File: config.mk
export PLATFORM = ihp-sg13g2
export DESIGN_NAME = vmicro16_apb_arbiter
export DESIGN_NICKNAME = d
export VERILOG_FILES = /design/src/rtl/vmicro16_apb_arbiter_pkg.sv /design/src/rtl/vmicro16_apb_arbiter_rr.sv /design/src/rtl/vmicro16_apb_arbiter.sv
export SDC_FILE = /design/constraint.sdc
export NUM_CORES = 1
export LEC_CHECK = 0
export BUFFER_PORTS_ARGS = -buffer_cell sg13g2_buf_2
export CELL_PAD_IN_SITES_DETAIL_PLACEMENT = 1
export CELL_PAD_IN_SITES_GLOBAL_PLACEMENT = 2
export CORE_MARGIN = 25
export CORE_UTILIZATION = 23
export CTS_CLUSTER_SIZE = 4
export DETAILED_ROUTE_END_ITERATION = 8
export HOLD_SLACK_MARGIN = 0.03
export PLACE_DENSITY_LB_ADDON = 0.1
export SETUP_SLACK_MARGIN = 0.5
export SYNTH_ARGS = -nofsm -noshare
export SYNTH_HDL_FRONTEND = slang
export SYNTH_SLANG_ARGS = --single-unit
export TNS_END_PERCENT = 20
File: constraint.sdc
create_clock -name clk -period 1.7 [get_ports clk]
set_input_delay 0.17 -clock clk [delete_from_list [all_inputs] [get_ports clk]]
set_output_delay 0.17 -clock clk [all_outputs]
set_load 0.005 [all_outputs]
File: src/rtl/vmicro16_apb_arbiter_pkg.sv
// Shared APB definitions for the vmicro16 bus blocks: FSM encodings,
// a log2 helper and the read-data value returned on a watchdog abort.
package vmicro16_apb_defs;

    typedef enum logic [1:0] {
        APB_IDLE   = 2'd0,
        APB_SETUP  = 2'd1,
        APB_ACCESS = 2'd2
    } apb_state_e;

    localparam logic [63:0] TIMEOUT_RDATA = '1;

    // Ceiling log2, never less than 1 so it can size a vector directly.
    function automatic int clog2(input int value);
        int r;
        r = 0;
        while ((1 << r) < value) r++;
        return (r < 1) ? 1 : r;
    endfunction

endpackage

File: src/rtl/vmicro16_apb_arbiter_rr.sv
// Combinational rotate-priority picker: first requester at or after ptr,
// wrapping modulo N.
module vmicro16_rr_arbiter
    import vmicro16_apb_defs::*;
#(
    parameter  int N  = 2,
    localparam int IW = clog2(N)
) (
    input  logic [N-1:0]  req,
    input  logic [IW-1:0] ptr,
    output logic          valid,
    output logic [IW-1:0] idx
);

    // Walk the candidates from farthest to nearest so the nearest one wins.
    always_comb begin
        // NOTE: every output gets a default before any branch, otherwise an
        // incomplete path in always_comb infers a latch.
        valid = 1'b0;
        idx   = '0;
        for (int k = N - 1; k >= 0; k--) begin
            if (req[(int'(ptr) + k) % N]) begin
                valid = 1'b1;
                idx   = IW'((int'(ptr) + k) % N);
            end
        end
    end

endmodule

File: src/rtl/vmicro16_apb_arbiter.sv
// Multi-master to single APB bus bridge: round-robin grant, SETUP/ACCESS
// sequencing, slave-select decode, response routing and optional watchdog.
module vmicro16_apb_arbiter
    import vmicro16_apb_defs::*;
#(
    parameter  int MASTER_PORTS = 2,
    parameter  int SLAVE_PORTS  = 5,
    parameter  int BUS_WIDTH    = 16,
    parameter  int SEL_LSB      = 8,
    parameter  int TIMEOUT      = 0,
    localparam int SW           = clog2(SLAVE_PORTS),
    localparam int GW           = clog2(MASTER_PORTS)
) (
    input  logic                           clk,
    input  logic                           reset,
    input  logic [MASTER_PORTS*BUS_WIDTH-1:0] S_PADDR,
    input  logic [MASTER_PORTS-1:0]        S_PWRITE,
    input  logic [MASTER_PORTS-1:0]        S_PSELx,
    input  logic [MASTER_PORTS-1:0]        S_PENABLE,
    input  logic [MASTER_PORTS*BUS_WIDTH-1:0] S_PWDATA,
    output logic [MASTER_PORTS*BUS_WIDTH-1:0] S_PRDATA,
    output logic [MASTER_PORTS-1:0]        S_PREADY,
    output logic [BUS_WIDTH-1:0]           M_PADDR,
    output logic                           M_PWRITE,
    output logic [SLAVE_PORTS-1:0]         M_PSELx,
    output logic                           M_PENABLE,
    output logic [BUS_WIDTH-1:0]           M_PWDATA,
    input  logic [BUS_WIDTH-1:0]           M_PRDATA,
    input  logic                           M_PREADY,
    output logic [GW-1:0]                  grant,
    output logic                           timeout_err
);

    localparam int WD_W = clog2(TIMEOUT + 1);
    localparam logic [WD_W-1:0] WD_LAST = (TIMEOUT > 0) ? WD_W'(TIMEOUT - 1) : '0;

    apb_state_e           state_q, state_d;
    logic [GW-1:0]        grant_q, grant_d;
    logic [GW-1:0]        rr_ptr_q, rr_ptr_d;
    logic [WD_W-1:0]      wd_cnt_q, wd_cnt_d;
    logic [BUS_WIDTH-1:0] paddr_q, paddr_d;
    logic [BUS_WIDTH-1:0] pwdata_q, pwdata_d;
    logic                 pwrite_q, pwrite_d;

    logic                 pick_valid;
    logic [GW-1:0]        pick_idx;
    logic [SW-1:0]        slave_idx;
    logic                 slave_hit;
    logic                 bus_active;
    logic                 rsp_valid;
    logic [BUS_WIDTH-1:0] rsp_data;
    logic [GW-1:0]        grant_next;
    logic                 unused_penable;

    // Masters' own enable phase is meaningless here; phases are regenerated.
    assign unused_penable = ^S_PENABLE;

    vmicro16_rr_arbiter #(.N(MASTER_PORTS)) u_rr (
        .req   (S_PSELx),
        .ptr   (rr_ptr_q),
        .valid (pick_valid),
        .idx   (pick_idx)
    );

    assign slave_idx  = paddr_q[SEL_LSB +: SW];
    assign slave_hit  = int'(slave_idx) < SLAVE_PORTS;
    assign bus_active = (state_q == APB_SETUP) || (state_q == APB_ACCESS);
    assign grant_next = (grant_q == GW'(MASTER_PORTS - 1)) ? '0 : grant_q + GW'(1);

    assign M_PADDR   = paddr_q;
    assign M_PWDATA  = pwdata_q;
    assign M_PWRITE  = pwrite_q;
    assign M_PENABLE = (state_q == APB_ACCESS);
    assign grant     = grant_q;

    always_comb begin
        M_PSELx = '0;
        for (int s = 0; s < SLAVE_PORTS; s++) begin
            M_PSELx[s] = bus_active && slave_hit && (slave_idx == SW'(s));
        end
    end

    always_comb begin
        state_d     = state_q;
        grant_d     = grant_q;
        rr_ptr_d    = rr_ptr_q;
        wd_cnt_d    = wd_cnt_q;
        paddr_d     = paddr_q;
        pwdata_d    = pwdata_q;
        pwrite_d    = pwrite_q;
        rsp_valid   = 1'b0;
        rsp_data    = '0;
        timeout_err = 1'b0;
        unique case (state_q)
            APB_IDLE: begin
                if (pick_valid) begin
                    grant_d  = pick_idx;
                    paddr_d  = S_PADDR[int'(pick_idx)*BUS_WIDTH +: BUS_WIDTH];
                    pwdata_d = S_PWDATA[int'(pick_idx)*BUS_WIDTH +: BUS_WIDTH];
                    pwrite_d = S_PWRITE[pick_idx];
                    state_d  = APB_SETUP;
                end
            end
            APB_SETUP: begin
                wd_cnt_d = '0;
                state_d  = APB_ACCESS;
            end
            APB_ACCESS: begin
                // A decode miss is answered locally with zero data; writes vanish.
                if (!slave_hit) begin
                    rsp_valid = 1'b1;
                end else if (M_PREADY) begin
                    rsp_valid = 1'b1;
                    rsp_data  = M_PRDATA;
                end else if (TIMEOUT > 0 && wd_cnt_q == WD_LAST) begin
                    rsp_valid   = 1'b1;
                    rsp_data    = BUS_WIDTH'(TIMEOUT_RDATA);
                    timeout_err = 1'b1;
                end else if (TIMEOUT > 0) begin
                    wd_cnt_d = wd_cnt_q + WD_W'(1);
                end
                if (rsp_valid) begin
                    rr_ptr_d = grant_next;
                    state_d  = APB_IDLE;
                end
            end
            default: state_d = APB_IDLE;
        endcase
    end

    // Only the granted master ever sees a response; everyone else reads zero.
    always_comb begin
        S_PREADY = '0;
        S_PRDATA = '0;
        if (rsp_valid) begin
            S_PREADY[grant_q] = 1'b1;
            S_PRDATA[int'(grant_q)*BUS_WIDTH +: BUS_WIDTH] = rsp_data;
        end
    end

    always_ff @(posedge clk or posedge reset) begin
        // NOTE: state registers use non-blocking assignments so every flop
        // samples pre-edge values regardless of statement order.
        if (reset) begin
            state_q  <= APB_IDLE;
            grant_q  <= '0;
            rr_ptr_q <= '0;
            wd_cnt_q <= '0;
            paddr_q  <= '0;
            pwdata_q <= '0;
            pwrite_q <= 1'b0;
        end else begin
            state_q  <= state_d;
            grant_q  <= grant_d;
            rr_ptr_q <= rr_ptr_d;
            wd_cnt_q <= wd_cnt_d;
            paddr_q  <= paddr_d;
            pwdata_q <= pwdata_d;
            pwrite_q <= pwrite_d;
        end
    end

endmodule

# --- Word-level counts from Yosys, hierarchy flattened ---
# Cells that the tools add are included.
word_totals:
  regBits: 37
  latch_bits: 0
  mem_bits_rw: 0
  rom_bits: 0
  in_bits: 89
  word_cells: 68
  mem_count: 0
op_classes:
  add_sub_neg: 3
  multipliers: 0
  div: 0
  n_lt_le_gt_ge: 6
  n_eq_ne: 8
  shifts: 4
  mux: 26
  n_bitwise: 2
  reduce_logical: 13
ops:
  columns: ["op", "count"]
  rows:
  - ["32-bit by 6-bit variable part select with 16-bit output", 2]
  - ["16-bit 2-to-1 mux", 3]
  - ["5-bit negator with 33-bit output", 1]
  - ["16-bit by 33-bit variable shift with 32-bit output (first input constant)", 1]
  - ["16-bit by 33-bit variable part select with 32-bit output", 1]
  - ["32-bit bitwise AND", 1]
  - ["32-bit 2-to-1 mux", 1]
  - ["1-bit 2-to-1 mux", 17]
  - ["1-bit logical AND", 7]
  - ["3-bit by 2-bit == test with 1-bit output (second input constant)", 2]
  - ["1-bit by 2-bit < comparator with 1-bit output (second input constant)", 3]
  - ["2-bit 2-to-1 mux", 3]
  - ["2-bit case mux with 3 select lines", 1]
  - ["2-bit AND reduction", 3]
  - ["3-bit by 1-bit == test with 1-bit output (second input constant)", 1]
  - ["3-bit == test (second input constant)", 1]
  - ["3-bit logical NOT", 1]
  - ["2-bit by 3-bit < comparator with 1-bit output (second input constant)", 1]
  - ["3-bit < comparator (second input constant)", 1]
  - ["1-bit adder (second input constant)", 2]
  - ["2-bit by 1-bit == test with 1-bit output (second input constant)", 1]
  - ["2-bit == test (second input constant)", 1]
  - ["2-bit logical NOT", 1]
  - ["2-bit by 1-bit inequality test with 1-bit output (second input constant)", 1]
  - ["other kinds (5)", 5]

# --- Depth between registers and ports, before layout ---
depth:
  ltp_word: 9
  mapped_depth: 6
  mapped_depth_nobuf: 4

# --- By module ---
# Synthesis repeated with hierarchy kept, for this count alone.
unflattened:
  hier_cells: 179
  area_unflattened_um2: 3810.2
modules_own_cells:
  columns: ["mod", "instances", "cells_per_inst", "area_per_inst_um2", "seq_area_each_um2"]
  rows:
  - ["vmicro16_apb_arbiter", 1, 176, 3783.0, 1812.6]
  - ["vmicro16_rr_arbiter", 1, 3, 27.2, 0.0]

# --- Worst setup path before layout ---
# No wires, ideal clock.
synth_path:
  path_type: "register -> output"
  from: "register paddr_q[8] (netlist: M_PADDR[8])"
  to: "output S_PRDATA[10]"
  arrival_ns: 0.791
  setup_slack_ns: 0.739
  stages_incl_launch_ff: 6
  n_path_buf: 2
  cell_sequence: "dfrbpq_1 -> o21ai_1 -> and4_1 -> buf_8 -> buf_16 -> and2_1"
synth_between:
  elab_chain_cells: 6
synth_lines:
  columns: ["item", "line", "source"]
  rows:
  - ["start: declaration", "vmicro16_apb_arbiter.sv:41", "logic [BUS_WIDTH-1:0] paddr_q, paddr_d;"]
  - ["start signal: assignment", "vmicro16_apb_arbiter.sv:157", "paddr_q <= paddr_d;"]
  - ["3-bit < comparator (*)", "vmicro16_apb_arbiter.sv:66", "assign slave_hit = int'(slave_idx) < SLAVE_PORTS;"]
  - ["16-bit 2-to-1 mux", "vmicro16_apb_arbiter.sv:110", "if (!slave_hit) begin"]
  - ["16-bit 2-to-1 mux", "vmicro16_apb_arbiter.sv:94", "unique case (state_q)"]
  - ["16-bit by 33-bit variable part select with 32-bit output", "vmicro16_apb_arbiter.sv:137", "S_PRDATA[int'(grant_q)*BUS_WIDTH +: BUS_WIDTH] = rsp_data;"]
  - ["32-bit bitwise AND (no line)", null, null]
  - ["32-bit 2-to-1 mux (*)", "vmicro16_apb_arbiter.sv:135", "if (rsp_valid) begin"]
  - ["end: declaration", "vmicro16_apb_arbiter.sv:21", "output logic [MASTER_PORTS*BUS_WIDTH-1:0] S_PRDATA,"]
# Mark *: on every way between the ends. The rest lies on a longest branch, timed or not. The select of a mux whose other input is x is not followed.

# --- Worst setup path in the final report ---
layout_path:
  from: "register state_q[0]"
  to: "output S_PRDATA[16]"
layout_between:
  elab_chain_cells: 5
layout_lines:
  columns: ["item", "line", "source"]
  rows:
  - ["start: declaration", "vmicro16_apb_arbiter.sv:37", "apb_state_e state_q, state_d;"]
  - ["start signal: assignment", "vmicro16_apb_arbiter.sv:153", "state_q <= state_d;"]
  - ["2-bit == test (*)", "vmicro16_apb_arbiter.sv:94", null]
  - ["16-bit 2-to-1 mux", "vmicro16_apb_arbiter.sv:94", null]
  - ["16-bit by 33-bit variable part select with 32-bit output", "vmicro16_apb_arbiter.sv:137", null]
  - ["32-bit bitwise AND (no line)", null, null]
  - ["32-bit 2-to-1 mux (*)", "vmicro16_apb_arbiter.sv:135", null]
# Mark *: on every way between the ends. The rest lies on a longest branch, timed or not.

==> impl_results.md <==
* Post-detailed-placement cell area at 5886 sq um
* Internal power at between 2 and 3 mW
* Placeable core area at 18750 sq um
* Worst EP required at 1.53 ns
* Power density over cell area at between 600 and 700 nW/um^2
* TritonCTS Buffers at 9
* Worst hold path depth at 3
* Worst r2r src: state_q[1]$_DFFE_PP0P_
* Sort of element at the start of the critical path: register
* Hold Path Sink: M_PADDR[3]$_DFFE_PP0P_
* RePlAce Congestion at approximately 0.56
* Switching power total at 1.183 mW
* Wire length of the first global-routing pass at 25320 um
* GRT overflow at 0
* Portion of the clock cycle consumed by the worst path in the final layout at 0.7424
* Max Freq at slightly below 800 MHz
* Fraction of layout instances using a drive strength above 1 at 0.3727
* Max-cap check violation count at 0
* Vias/cell at 5.607
* Worst slew margin relative to its limit at 0.8738
* Sequential share of power at 0.503
* Worst-skew pair later-pin latency at 0.24 ns
* Vertical die dimension at 188.4 um
* Final instance area at 6140 sq um
* Minimum setup slack among reg-to-reg paths at 0.61 ns
* Max-fanout violation count at 0
* Post-layout utilization of the core at 0.3275
* R2r endpoint: M_PADDR[2]$_DFFE_PP0P_
* Path type of the worst min-delay path: in2reg
* Number of sinks on the clock net at 37
* Reg clk slew, reported paths at 0.05 ns
* Pin count of the biggest net entering global routing at 9
* Total vias in the final route at 2798
* ANT nets after route at 0
* FF+latch area at 1820 sq um
* Initial core utilization at 0.2349
* Placement row count at 36
* Synthesized netlist net count at 391
* Inserted Diodes at 0
* Result of the run: completed
* Leakage power at 773.3 nW
* DR WL/cell at 34.22 um
* GR Util All Layers at 0.06436
* Most used flip-flop cell after synthesis: sg13g2_dfrbpq_1
* Max Transition Viols Final at 0
* Vias in the first global route at 3240
* Fill count at 1451
* Hold_sp: S_PADDR[3]
* Final setup violation count at 0
* Endpoint class of the critical path: output port
* Sequential element share of the synthesized area at 0.4117
* Post-Synthesis Cells at 302
* Largest clock skew in the final design at around 0.0075 ns
* Mean post-synth cell area at around 15 sq um
* Routed wire length at about 17000 um
* First-pass detailed-route iteration total at 4
* Switching part of the total at 0.3108
* Width of the die at 188.4 um
* Clock root buffer master: sg13g2_buf_4
* Area of the multi-input gates at 1987 sq um
* Detailed Place HPWL at 14440 um
* I/O pin count at roughly 160
* Part of the power in the clock network at 0.112
* Antenna violations before repair at 0
* Maximum fanout count along the critical path at 7
* Proportion of power drawn by combinational gates at 0.386
* Total DRC errors in the routed layout at 0
* Setup TNS Final at 0 ns
* Worst-Margin Slew at 0.3165 ns
* Library cells used by synthesis at 24
* Worst Setup Path Type: reg2out
* NumNets Final at 587
* Area delta synth->final at 39.43%
* Full die area at 35480 sq um
* Total number of H-tree levels at 3
* Post-synthesis instance area at 4404 sq um
* Detailed Route Iter0 Violations at between 100 and 150
* Well-tap cell count at 0
* Unrepaired setup endpoints after global routing: true
* Number of flip-flops and latches in the synthesized netlist at 37
* Synthesis warning total at 1
* CTS tree: built
* Worst IR drop on VDD at 3.493 mV
* Port bufs at 160
* Period minus WS final at 1.262 ns
* Critical Path AT at 1.09 ns
* Register-to-Register Path Depth at 5
* Maximum buffer depth of the clock tree at 2
* Most common cell after layout, fill and taps aside: sg13g2_buf_2
* Final hold violations at 0
* Commonest non-fill, non-tap cells in the layout: sg13g2_buf_2 (165), sg13g2_and2_1 (67), sg13g2_buf_1 (50), sg13g2_inv_1 (43), sg13g2_o21ai_1 (36)
-- sequential cells by signal (all words and copies together), names as in the netlist --
name      flops
rr_ptr_q      1
state_q       2
M_PADDR      16
grant         1
M_PWRITE      1
M_PWDATA     16
-- worst max-delay path, cell delays in order (launching register included) --
cell and delay, ns:
sg13g2_dfrbpq_2 0.20, sg13g2_nand2b_1 0.11, sg13g2_inv_2 0.06, sg13g2_and4_2 0.22
sg13g2_buf_8 0.10, sg13g2_and2_1 0.09, sg13g2_buf_2 0.09
-- layer usage --
layer	up-vias	routed length, um	track usage
Metal1	1485	-	-
Metal2	1304	9193	0.1578
Metal3	9	7845	0.1052
Metal5	-	0	0
Metal4	0	38	0
-- synth_stat cells, drive strengths merged (2+ instances only) --
library cell  number  area (sq um)
nand3              2         18.14
a221oi            33         479.0
inv               41         223.2
buf               34         377.4
dfrbpq            37          1813
and4               3         43.55
or2                2         18.14
nor3               4         36.29
and2              67         607.8
nand2              2         18.14
nand2b             2         18.14
o21ai             36         326.6
a22oi             33         358.0
-- layout make-up --
type	instances	share of cell area
Multi-Input combinational cell	189	0.3236
Timing Repair Buffer	219	0.3183
Sequential cell	37	0.2964
Inverter	41	0.03664
Clock buffer	9	0.02128
Clock inverter	3	0.002660
Tie cell	1	0.001182
-- power groups by stage --
stage | clock network (mW) | logic [mW] | registers (mW)
after detailed placement | 0 | 1.47 | 1.93
after global placement | 0 | 1.47 | 1.93
after CTS | 0.442 | 1.51 | 1.92
after floorplan | 0 | 0.731 | 1.91
after global routing | 0.478 | 1.69 | 1.95
final | 0.425 | 1.47 | 1.91
-- kinds of logic after synthesis --
family,share of synthesized area
mux,0.004121
flops,0.4117
simple gates,0.1764
buf+inv,0.1364
xor+xnor,0.003297
compound gates,0.2664
other cells,0.001649
-- worst max-delay path by stage --
stage                         endpoint  depth (start not counted)  slack, ns                   start
6_report                  S_PRDATA[16]                          6       0.44  state_q[0]$_DFFE_PP0P_
5_1_grt                   S_PRDATA[16]                          5       0.32  M_PADDR[9]$_DFFE_PP0P_
4_1_cts                   S_PRDATA[16]                          5       0.39  M_PADDR[9]$_DFFE_PP0P_
3_5_place_dp   M_PADDR[15]$_DFFE_PP0P_                          6       0.46              S_PSELx[0]
3_3_place_gp   M_PADDR[12]$_DFFE_PP0P_                          6       0.48              S_PSELx[0]
2_1_floorplan   M_PADDR[0]$_DFFE_PP0P_                          1       0.68                   reset
-- per-stage QoR --
step / cells / hold slack (ns) / worst slack, ns / power, mW
4_1_cts: 499 / 0.09065 / 0.3901 / 3.869
5_1_grt: 499 / 0.08468 / 0.3198 / 4.111
3_3_place_gp: 483 / 0.2852 / 0.4758 / 3.391
6_report: 499 / 0.1069 / 0.4380 / 3.806
3_5_place_dp: 483 / 0.2907 / 0.4639 / 3.396
2_1_floorplan: 302 / 0.2798 / 0.6791 / 2.639
-- repair_timing --
action	in CTS	in global routing
setup endpoints to repair	34	50
setup buffers	4	0
resized for setup	13	5
hold buffers	0	0
pin swaps	8	11
No activity file was read; power rests on OpenSTA's default activity.
